[src/rtl/rr_mux_arb_if.sv]
// Handshake bundle between N producers, the arbiter and a single consumer.
// master: the producer/consumer side; slave: the arbiter.
interface rr_mux_arb_if #(
   parameter int unsigned N     = 3,
   parameter int unsigned WIDTH = 16
);
   localparam int unsigned SW = $clog2(N);

   logic [1:0]         mode;
   logic [SW-1:0]      sel;
   logic [N-1:0]       in_valid;
   logic [N*WIDTH-1:0] in_data;
   logic [N-1:0]       in_ready;
   logic               out_valid;
   logic [WIDTH-1:0]   out_data;
   logic [SW-1:0]      out_src;
   logic               out_ready;

   modport master (
      output mode, sel, in_valid, in_data, out_ready,
      input  in_ready, out_valid, out_data, out_src
   );

   modport slave (
      input  mode, sel, in_valid, in_data, out_ready,
      output in_ready, out_valid, out_data, out_src
   );
endinterface

[src/rtl/rr_mux_arb.sv]
// N-way registered mux/arbiter: explicit select, round-robin or fixed priority
// selection into a one-entry output register with valid/ready on both sides.
module rr_mux_arb #(
   parameter int unsigned N     = 3,
   parameter int unsigned WIDTH = 16
) (
   input logic         clk,
   input logic         reset,
   rr_mux_arb_if.slave bus
);
   localparam int unsigned SW = $clog2(N);

   logic [N-1:0]     grant;
   logic [SW-1:0]    grant_idx;
   logic [WIDTH-1:0] grant_data;
   logic             any_grant;
   logic             found;
   logic             free;

   logic             out_valid_q;
   logic [WIDTH-1:0] out_data_q;
   logic [SW-1:0]    out_src_q;
   logic [SW-1:0]    rr_ptr_q;

   // Pick at most one requester according to the current mode.
   always_comb begin
      grant = '0;
      found = 1'b0;
      case (bus.mode)
         2'd0: begin
            // sel >= N matches no channel, so no grant.
            for (int i = 0; i < int'(N); i++) begin
               if (bus.sel == SW'(i)) grant[i] = bus.in_valid[i];
            end
         end
         2'd1: begin
            // First pass covers rr_ptr..N-1, second pass wraps to 0..rr_ptr-1.
            for (int i = 0; i < int'(N); i++) begin
               if (!found && i >= int'(rr_ptr_q) && bus.in_valid[i]) begin
                  grant[i] = 1'b1;
                  found    = 1'b1;
               end
            end
            for (int i = 0; i < int'(N); i++) begin
               if (!found && bus.in_valid[i]) begin
                  grant[i] = 1'b1;
                  found    = 1'b1;
               end
            end
         end
         default: begin
            for (int i = 0; i < int'(N); i++) begin
               if (!found && bus.in_valid[i]) begin
                  grant[i] = 1'b1;
                  found    = 1'b1;
               end
            end
         end
      endcase
   end

   // Encode the one-hot grant and steer the granted channel's data.
   always_comb begin
      grant_idx  = '0;
      grant_data = '0;
      for (int i = 0; i < int'(N); i++) begin
         if (grant[i]) begin
            grant_idx  = SW'(i);
            grant_data = bus.in_data[i*WIDTH +: WIDTH];
         end
      end
   end

   assign any_grant     = |grant;
   assign free          = !out_valid_q || bus.out_ready;
   assign bus.in_ready  = (reset && free) ? grant : '0;
   assign bus.out_valid = out_valid_q;
   assign bus.out_data  = out_data_q;
   assign bus.out_src   = out_src_q;

   // Output register and round-robin pointer; load, drain or hold on stall.
   always_ff @(posedge clk) begin
      if (!reset) begin
         out_valid_q <= 1'b0;
         out_data_q  <= '0;
         out_src_q   <= '0;
         rr_ptr_q    <= '0;
      end else if (free) begin
         if (any_grant) begin
            out_valid_q <= 1'b1;
            out_data_q  <= grant_data;
            out_src_q   <= grant_idx;
            if (bus.mode == 2'd1) begin
               rr_ptr_q <= (grant_idx == SW'(N - 1)) ? '0 : grant_idx + 1'b1;
            end
         end else begin
            out_valid_q <= 1'b0;
         end
      end
   end
endmodule
[src/flat_wrapper.sv]
// flat-port wrapper written by rule: the top's interface ports become plain ports
module rr_mux_arb_flat 
#(
   parameter int unsigned N     = 3,
   parameter int unsigned WIDTH = 16
)
  (clk, reset, bus_mode, bus_sel, bus_in_valid, bus_in_data, bus_out_ready, bus_in_ready, bus_out_valid, bus_out_data, bus_out_src);
  rr_mux_arb_if #(.N(N), .WIDTH(WIDTH)) bus_i ();
  input logic clk;
  input logic reset;
  input wire logic [$bits(bus_i.mode)-1:0] bus_mode;
  input wire logic [$bits(bus_i.sel)-1:0] bus_sel;
  input wire logic [$bits(bus_i.in_valid)-1:0] bus_in_valid;
  input wire logic [$bits(bus_i.in_data)-1:0] bus_in_data;
  input wire logic [$bits(bus_i.out_ready)-1:0] bus_out_ready;
  output wire logic [$bits(bus_i.in_ready)-1:0] bus_in_ready;
  output wire logic [$bits(bus_i.out_valid)-1:0] bus_out_valid;
  output wire logic [$bits(bus_i.out_data)-1:0] bus_out_data;
  output wire logic [$bits(bus_i.out_src)-1:0] bus_out_src;
  assign bus_i.mode = bus_mode;
  assign bus_i.sel = bus_sel;
  assign bus_i.in_valid = bus_in_valid;
  assign bus_i.in_data = bus_in_data;
  assign bus_i.out_ready = bus_out_ready;
  assign bus_in_ready = bus_i.in_ready;
  assign bus_out_valid = bus_i.out_valid;
  assign bus_out_data = bus_i.out_data;
  assign bus_out_src = bus_i.out_src;
  rr_mux_arb #(.N(N), .WIDTH(WIDTH)) u_core (.clk(clk), .reset(reset), .bus(bus_i));
endmodule
[config.mk]
export PLATFORM = ihp-sg13g2
export DESIGN_NAME = rr_mux_arb_flat
export DESIGN_NICKNAME = d
export VERILOG_FILES = /design/src/rtl/rr_mux_arb_if.sv /design/src/rtl/rr_mux_arb.sv /design/src/flat_wrapper.sv
export SDC_FILE = /design/constraint.sdc
export NUM_CORES = 1
export LEC_CHECK = 0
export BUFFER_PORTS_ARGS = -buffer_cell sg13g2_buf_2
export CORE_UTILIZATION = 39
export DETAILED_ROUTE_END_ITERATION = 10
export PLACE_DENSITY_LB_ADDON = 0.25
export REMOVE_ABC_BUFFERS = 1
export SYNTH_ARGS = -nofsm -noshare
export SYNTH_HDL_FRONTEND = slang
export SYNTH_SLANG_ARGS = --single-unit
[constraint.sdc]
create_clock -name clk -period 1.2 [get_ports clk]
set_clock_uncertainty 0.15 [all_clocks]
set_input_delay 0.06 -clock clk [delete_from_list [all_inputs] [get_ports clk]]
set_output_delay 0.06 -clock clk [all_outputs]
set_load 0.03 [all_outputs]
==> results of run 1 <==
-- per-layer routing --
metal | up-vias | track usage, % | routed length (µm) | share of wire [%]
Metal2 | 799 | 21.0 | 4670 | 59
Metal4 | 0 | 0.0334 | 207 | 2.6
Metal3 | 44 | 10.4 | 3050 | 38
Metal1 | 1027 | - | - | -
Metal5 | - | 0 | 0 | 0
-- metrics by stage --
step | hold slack (ps) | worst slack, ps | std cells | instance area, µm²
2_1_floorplan | -5.39 | -1200 | 239 | 2800
3_3_place_gp | 88.7 | -180 | 358 | 3910
3_5_place_dp | 92.8 | -238 | 358 | 3910
4_1_cts | 12.1 | -185 | 374 | 4320
5_1_grt | 15.7 | -317 | 378 | 4470
6_report | 13.1 | -231 | 378 | 4470
-- what timing repair did --
action,in CTS,in global routing
setup buffers,8,6
hold endpoints to repair,2,0
setup endpoints to repair,24,24
pin swaps,19,16
hold buffers,1,0
gates resized for setup,36,19
-- cell families (layout without fill, tap and decap cells) --
group	after synthesis	in the layout	synth area share, %
buffers and inverters	84	210	19.1
and+or+nand+nor	79	79	25.1
AOI/OAI and AO/OA	47	47	18.9
DFF	21	21	36.7
other	1	21	0.259
-- worst max-delay path: stages (launching register included) --
cell and delay [ps]:
sg13g2_dfrbpq_2 210, sg13g2_nor2b_2 90, sg13g2_a221oi_1 140, sg13g2_o21ai_1 100
sg13g2_nand4_1 70, sg13g2_buf_2 130, sg13g2_nand2_2 90, sg13g2_buf_2 100
sg13g2_buf_8 80, sg13g2_a221oi_1 140
-- final cells by class --
class                           count  area share [%]
Inverter                           71            8.66
Clock inverter                      3           0.366
Tie cell                           21            3.41
Clock buffer                        5            1.63
Multi-Input combinational cell    126            31.3
Sequential cell                    21            23.1
Timing Repair Buffer              131            31.5
-- flip-flops by register name, indices dropped and copies added, names as in the netlist --
name                  cells
u_core.bus.out_data      16
u_core.bus.out_src        2
u_core.rr_ptr_q           2
u_core.bus.out_valid      1
-- worst paths after layout --
path                                              from                      to  depth (start not counted)
worst max-delay path                u_core.rr_ptr_q[0]  u_core.bus.out_data[4]                          9
worst min register to register  u_core.bus.out_data[7]  u_core.bus.out_data[7]                          2
worst min-delay path                   bus_in_data[33]  u_core.bus.out_data[1]                          5
worst max register to register      u_core.rr_ptr_q[0]  u_core.bus.out_data[4]                          9
-- where the power goes --
part           internal (mW)  switching, mW  total, mW
Clock                  0.161          0.169      0.330
Combinational          0.273          0.288      0.561
Sequential              1.04         0.0249       1.06
Total                   1.47          0.482       1.95
-- placed cells by master (no fill, tap or decap), types with 9 or more instances in the layout --
cell,instances
sg13g2_dfrbpq_1,19
sg13g2_buf_8,17
sg13g2_nor2_2,9
sg13g2_buf_2,85
sg13g2_a221oi_1,17
sg13g2_inv_1,74
sg13g2_tiehi,21
sg13g2_a21oi_1,16
sg13g2_buf_1,26
sg13g2_nor4_2,11
sg13g2_nor2_1,29
==> impl_metrics.yaml, run 1 <==
synth:
  syn-instance-count: 232
  synth_top_cell_area_share_pct: 36.7
  synth_common_cells: "sg13g2_inv_1 (71), sg13g2_nor2_1 (38), sg13g2_dfrbpq_1 (21)"
  synthTopCellsByArea: "sg13g2_dfrbpq_1 (37%), sg13g2_inv_1 (14%), sg13g2_nor2_1 (9.9%)"
  yosys_most_used_dff: "sg13g2_dfrbpq_1"
  ff_latch_count_synth: 21
  synth_area_um2: 2800
  post-synth-top-count-cell: "sg13g2_inv_1"
  sequential_cell_area_fraction_in_the_yosys_report_pct: 36.7
  ys_types: 26
  synth.avg_cell_area_um2: 12.1
  ys.warnings.count: 1
  yosys.area.top_type: "sg13g2_dfrbpq_1"
cts:
  cts_made_buffers: 5
  cts_max_path_buffers: 2
  skew_pair_late_insertion_delay_ps: 190
  library_cell_used_as_clock_root_buffer: "sg13g2_buf_4"
  clock_sinks: 21
  clock_tree.htree_level_count: 2
  cts_tree: "built"
  clkTransAtPathRegs_ps: 40
cells_and_area:
  multi_input_area_um2: 1400
  antennaDiodeCount: 0
  synthToLayoutAreaGrowth_pct: 59.5
  sequential_cell_area_um2: 1030
  net_total_in_the_final_layout: 435
  final_util_pct: 63.9
  post_route_cells_drive_above_1_share_pct: 37.0
  fillers: 386
min_path:
  hp-class: "in2reg"
route:
  drtIter0Drc: 128
  routed_wire_length_per_instance_um: 21.0
  drt.antenna.violating_nets: 0
  detailedRoute.firstPassIterationCount: 4
  remaining_drc_errors: 0
  drt-vias-per-instance: 4.95
  drt-total-wl_um: 7920
  via_count: 1870
timing:
  relative_slew_slack_pct: 92.1
  report.final.setup_viol: 24
  finalHoldViolations: 0
  post-route-period-util_pct: 119
  max_freq_mhz: 699
  tightest_pin_transition_ps: 198
  drv_slew: 0
  layout_min_cycle_time_ps: 1430
  finalSetupTns_ps: -4550
  max_fanout_violation_count: 0
  grt_setup_unrepaired: "yes"
  finalWorstSetupSlack_ps: -231
setup_path:
  worstPathRequired_ps: 1100
  cp.arrival_ps: 1330
  crit_fanout: 5
  endpoint_kind: "register"
  kind_of_start_point_of_the_critical_path: "register"
  worst-setup-path-type: "reg2reg"
  worst-r2r-setup-slack_ps: -230
floorplan:
  floorplan.die_area_um2: 14300
  ios: 80
  floorplan.die.height_um: 120
  number_of_rows_in_the_core_area: 22
  tap-cell-count: 0
  dieWidth_um: 120
  standard_cell_core_area_um2: 6990
  floorplan.initialDensity_pct: 40.1
global_routing:
  number_of_global_route_vias_before_repair: 1907
  grt-ovfl-total: 0
  gr-usage-all-layers_pct: 7.52
  grt_pass1_wl_um: 12000
  antenna_violations_before_repair: 0
  maximum_number_of_pins_on_one_net_before_global_route_repair: 9
outcome:
  status: "finished, violations left"
  violations: "negative setup slack"
place:
  detailedPlacementHpwl_um: 6180
  gp_congestion: 0.511
  placement.io_buffers: 79
pwr:
  p_leak_nw: 186
  totalPowerFinal_mw: 1.95
  peakVddDrop_mv: 9.85
  cellPowerDensity_nw_per_um2: 437
job:
  cap_violations: 0
Power figures use the tool's default switching activity.
==> run 2: changes to the inputs <==
--- a/config.mk
+++ b/config.mk
@@ -6,7 +6,7 @@
 export NUM_CORES = 1
 export LEC_CHECK = 0
 export BUFFER_PORTS_ARGS = -buffer_cell sg13g2_buf_2
-export CORE_UTILIZATION = 39
+export CORE_UTILIZATION = 35
 export DETAILED_ROUTE_END_ITERATION = 10
 export PLACE_DENSITY_LB_ADDON = 0.25
 export REMOVE_ABC_BUFFERS = 1
==> impl_metrics.yaml, run 2 (same netlist as run 1, synthesis figures left out) <==
pwr:
  p_leak_nw: 238
  totalPowerFinal_mw: 1.89
  peakVddDrop_mv: 4.30
  cellPowerDensity_nw_per_um2: 446
cts:
  skew_pair_late_insertion_delay_ps: 190
  clock_tree.htree_level_count: 2
  clkTransAtPathRegs_ps: 50
  library_cell_used_as_clock_root_buffer: "sg13g2_buf_4"
  clock_sinks: 21
  cts_tree: "built"
  cts_max_path_buffers: 2
  cts_made_buffers: 5
global_routing:
  grt-ovfl-total: 0
  grt_pass1_wl_um: 11900
  gr-usage-all-layers_pct: 6.66
  number_of_global_route_vias_before_repair: 1972
  antenna_violations_before_repair: 0
  maximum_number_of_pins_on_one_net_before_global_route_repair: 9
min_path:
  hp-class: "in2reg"
route:
  remaining_drc_errors: 0
  drtIter0Drc: 83
  detailedRoute.firstPassIterationCount: 4
  drt-total-wl_um: 7380
  drt.antenna.violating_nets: 0
  drt-vias-per-instance: 4.75
  routed_wire_length_per_instance_um: 19.5
  via_count: 1802
cells_and_area:
  final_cell_mix: "sg13g2_buf_2 (87), sg13g2_inv_1 (74), sg13g2_nor2_1 (34)"
  net_total_in_the_final_layout: 436
  post_route_cells_drive_above_1_share_pct: 31.7
  antennaDiodeCount: 0
  synthToLayoutAreaGrowth_pct: 51.3
  post_layout_nonfiller_instances: 379
  final_common_cell: "sg13g2_buf_2"
  largest_register_ffs: 16
floorplan:
  floorplan.die.height_um: 124
  tap-cell-count: 0
  ios: 80
  standard_cell_core_area_um2: 7720
  floorplan.die_area_um2: 15500
  number_of_rows_in_the_core_area: 23
  dieWidth_um: 124
  floorplan.initialDensity_pct: 36.3
setup_path:
  worst_path_most_repeated_cell: "sg13g2_a221oi_1"
  kind_of_start_point_of_the_critical_path: "register"
  cp.arrival_ps: 1350
  worst-setup-path-type: "reg2reg"
  worstPathRequired_ps: 1100
  path_cells: "nor2b_2 -> a221oi_1 -> o21ai_1 -> nand4_1 -> buf_4 -> nand2_2 -> buf_2 -> a221oi_1"
  crit_fanout: 5
  max_stage_delay_ps: 200
  endpoint_kind: "register"
  critical_path.slowest_cell: "sg13g2_dfrbpq_2"
timing:
  relative_slew_slack_pct: 92.8
  finalHoldViolations: 0
  post-route-period-util_pct: 120
  tightest_pin_transition_ps: 180
  max_fanout_violation_count: 0
  finalWorstSetupSlack_ps: -243
  drv_slew: 0
  finalSetupTns_ps: -5020
  grt_setup_unrepaired: "yes"
  holdWs_ps: 12.6
  layout_min_cycle_time_ps: 1440
  max_freq_mhz: 693
  report.final.setup_viol: 24
place:
  placed_cells: 358
  detailedPlacementHpwl_um: 6140
  gp_congestion: 0.531
  placement.io_buffers: 79
job:
  cap_violations: 0
outcome:
  status: "finished, violations left"
  violations: "negative setup slack"
[run 2: final timing paths]
kind | startpoint | endpoint | slack [ps] | cells after the start
hold / removal | bus_in_data[41] | u_core.bus.out_data[9] | 10 | 5
hold reg to reg | u_core.bus.out_data[2] | u_core.bus.out_data[2] | 160 | 2
setup reg to reg | u_core.rr_ptr_q[0] | u_core.bus.out_data[13] | -240 | 8
setup / recovery | u_core.rr_ptr_q[0] | u_core.bus.out_data[13] | -240 | 8
[run 2: metrics by stage]
| stage | setup slack, ps | utilization (%) | cell area [µm²] |
|---|---|---|---|
| after floorplan | -1200 | - | 2800 |
| after global placement | -162 | 50.6 | 3910 |
| after detailed placement | -228 | 50.6 | 3910 |
| after CTS | -212 | 54.5 | 4210 |
| after global routing | -325 | 54.9 | 4240 |
| final | -243 | 54.9 | 4240 |
[run 2: where the power goes]
| group | total (mW) | switching (mW) | internal, mW |
|---|---|---|---|
| combinational | 0.503 | 0.267 | 0.236 |
| clock | 0.331 | 0.169 | 0.161 |
| sequential | 1.06 | 0.0222 | 1.04 |
[run 2: layout make-up]
cell class,count,area [µm²]
clock buffers,5,72.6
clock inverters,3,16.3
fillers,483,3480
inverters,71,386
multi-input cells,126,1270
flip-flops and latches,21,1030
tie cells,21,152
repair buffers,132,1310
[run 2: routing by layer]
layer / global-route usage, % / vias up / wire (µm)
Metal5: 0 / - / 0
Metal4: 0.182 / 0 / 84
Metal3: 10.9 / 12 / 3390
Metal2: 16.2 / 760 / 3910
Metal1: - / 1030 / -
[run 2: timing repair]
action                                 CTS  global route
setup endpoints to repair               24            24
gates cloned                             0             0
endpoints found under the hold margin    2             0
pin swaps                               14            10
setup buffers                            9             3
hold buffers                             2             0
resized for setup                       22             7
[run 2: critical path, delay by kind of cell, from the launching register on]
family                 cells  cell delay, ps
buffers and inverters      2             230
AO/OA/AOI/OAI              3             480
AND/OR/NAND/NOR            3             250
flip-flops                 1             200
==> run 3: changes to the inputs <==
--- a/config.mk
+++ b/config.mk
@@ -8,7 +8,7 @@
 export BUFFER_PORTS_ARGS = -buffer_cell sg13g2_buf_2
 export CORE_UTILIZATION = 35
 export DETAILED_ROUTE_END_ITERATION = 10
-export PLACE_DENSITY_LB_ADDON = 0.25
+export PLACE_DENSITY = 0.76
 export REMOVE_ABC_BUFFERS = 1
 export SYNTH_ARGS = -nofsm -noshare
 export SYNTH_HDL_FRONTEND = slang
==> impl_metrics.yaml, run 3 (same netlist as run 1, synthesis figures left out) <==
outcome:
  status: "finished, violations left"
  violations: "negative setup slack"
floorplan:
  dieWidth_um: 124
  floorplan.die.height_um: 124
  floorplan.die_area_um2: 15500
  ios: 80
  standard_cell_core_area_um2: 7720
  floorplan.initialDensity_pct: 36.3
  tap-cell-count: 0
  number_of_rows_in_the_core_area: 23
timing:
  finalHoldViolations: 0
  max_freq_mhz: 703
  drv_slew: 0
  max_fanout_violation_count: 0
  finalWorstSetupSlack_ps: -222
  layout_min_cycle_time_ps: 1420
  grt_setup_unrepaired: "yes"
  post-route-period-util_pct: 119
  tightest_pin_transition_ps: 206
  relative_slew_slack_pct: 91.8
  holdWs_ps: 27.1
  finalSetupTns_ps: -4510
  report.final.setup_viol: 24
route:
  via_count: 1953
  remaining_drc_errors: 0
  detailedRoute.firstPassIterationCount: 4
  drtIter0Drc: 114
  drt-vias-per-instance: 5.18
  drt-total-wl_um: 8400
  drt.antenna.violating_nets: 0
  routed_wire_length_per_instance_um: 22.3
setup_path:
  worst-setup-path-type: "reg2out"
  worst-r2r-setup-slack_ps: -220
  timing.critical_path.max_delay_family: "buffers and inverters"
  worst_path_most_repeated_cell: "sg13g2_buf_8"
  crit_buf_inv: 4
  cp.arrival_ps: 1210
  r2r_end: "u_core.bus.out_data[5]"
  timing.rr.start: "u_core.rr_ptr_q[0]"
  path_cells: "buf_1 -> nand2b_1 -> a21oi_2 -> o21ai_1 -> buf_2 -> buf_8 -> and2_2 -> nor2_2 -> buf_8"
  crit_fanout: 5
  timing.reg2reg.worst_path_depth: 8
  kind_of_start_point_of_the_critical_path: "register"
  max_stage_delay_ps: 200
  worstPathRequired_ps: 990
  critical_path.slowest_cell: "sg13g2_dfrbpq_2"
  endpoint_kind: "output pin"
pwr:
  seq_power_share_pct: 55.1
  p_leak_nw: 236
  power.share.combinational_pct: 27.7
  peakVddDrop_mv: 3.26
  power.share.clock_pct: 17.2
  power.share.switching_pct: 25.1
  cellPowerDensity_nw_per_um2: 446
  net-switching-power_mw: 0.482
  cellInternalPower_mw: 1.44
cells_and_area:
  net_total_in_the_final_layout: 434
  final_util_pct: 55.8
  antennaDiodeCount: 0
  largest_register_ffs: 16
  synthToLayoutAreaGrowth_pct: 53.8
  post_route_cells_drive_above_1_share_pct: 33.7
  final_cell_mix: "sg13g2_buf_2 (84), sg13g2_inv_1 (74), sg13g2_nor2_1 (33)"
  fillers: 463
  final_common_cell: "sg13g2_buf_2"
global_routing:
  maximum_number_of_pins_on_one_net_before_global_route_repair: 9
  grt-ovfl-total: 0
  grt_pass1_wl_um: 13000
  number_of_global_route_vias_before_repair: 1996
  gr-usage-all-layers_pct: 7.43
  antenna_violations_before_repair: 0
cts:
  cts_max_path_buffers: 2
  clock_tree.htree_level_count: 2
  cts_made_buffers: 5
  library_cell_used_as_clock_root_buffer: "sg13g2_buf_4"
  clkTransAtPathRegs_ps: 50
  cts_tree: "built"
  skew_pair_late_insertion_delay_ps: 190
  clock_sinks: 21
job:
  cap_violations: 0
min_path:
  hp-class: "in2reg"
  worstHoldEndpoint: "u_core.bus.out_data[0]"
  hp-start: "bus_in_data[32]"
  hold_depth: 5
place:
  placement.io_buffers: 79
  detailedPlacementHpwl_um: 6650
  gp_congestion: 0.553
==> run 3: metal layers <==
layer / share of wire, % / vias up / routed length, µm / GRT usage [%]
Metal1: - / 1026 / - / -
Metal2: 56 / 851 / 4700 / 20.4
Metal3: 40 / 76 / 3350 / 10.6
Metal4: 4.1 / 0 / 340 / 0
Metal5: 0 / - / 0 / 0
==> run 3: layout make-up <==
class	instances	area, µm²	area share, %
multi-input cells	126	1360	31.5
repair buffers	130	1290	29.9
flip-flops and latches	21	1030	24.0
inverters	71	386	8.98
tie cells	21	152	3.54
clock buffers	5	72.6	1.69
clock inverters	3	16.3	0.379
==> run 3: how the worst max path moves through the flow <==
stage / end / startpoint / depth (start not counted) / slack [ps]
6_report: bus_in_ready[2] / u_core.rr_ptr_q[0] / 9 / -220
3_3_place_gp: u_core.bus.out_data[12] / u_core.rr_ptr_q[0] / 8 / -200
5_1_grt: u_core.bus.out_data[9] / u_core.rr_ptr_q[0] / 9 / -340
4_1_cts: u_core.bus.out_data[9] / u_core.rr_ptr_q[0] / 9 / -200
3_5_place_dp: u_core.bus.out_data[12] / u_core.rr_ptr_q[0] / 8 / -250
2_1_floorplan: u_core.bus.out_data[0] / u_core.rr_ptr_q[0] / 6 / -1200
==> run 3: power by group through the flow <==
stage          clock, mW  combinational (mW)  sequential (mW)
2_1_floorplan          0               0.171             1.13
3_3_place_gp           0               0.455             1.07
3_5_place_dp           0               0.465             1.07
4_1_cts            0.337               0.509             1.06
5_1_grt            0.375               0.580             1.06
6_report           0.330               0.532             1.06
==> run 3: what timing repair did <==
action	CTS	global route
hold buffers	1	0
pin swaps	12	10
setup buffers	6	3
cloned	0	0
resized for setup	30	10
setup endpoints to repair	24	24
hold endpoints to repair	4	0
==> run 3: worst register-to-register path: stages, from the launching register on <==
cell and delay (ps):
sg13g2_dfrbpq_2 190, sg13g2_buf_2 80, sg13g2_nor2b_2 60, sg13g2_a221oi_1 80
sg13g2_o21ai_1 160, sg13g2_nand4_1 160, sg13g2_buf_2 140, sg13g2_buf_1 120
sg13g2_a221oi_1 150
==> run 3: stage by stage <==
step / instance area [µm²] / worst slack [ps] / std cells / power, mW
after floorplan: 2800 / -1200 / 239 / 1.30
after global placement: 3880 / -197 / 360 / 1.52
after detailed placement: 3880 / -245 / 360 / 1.54
after CTS: 4220 / -203 / 375 / 1.91
after global routing: 4310 / -337 / 377 / 2.02
final: 4310 / -222 / 377 / 1.92
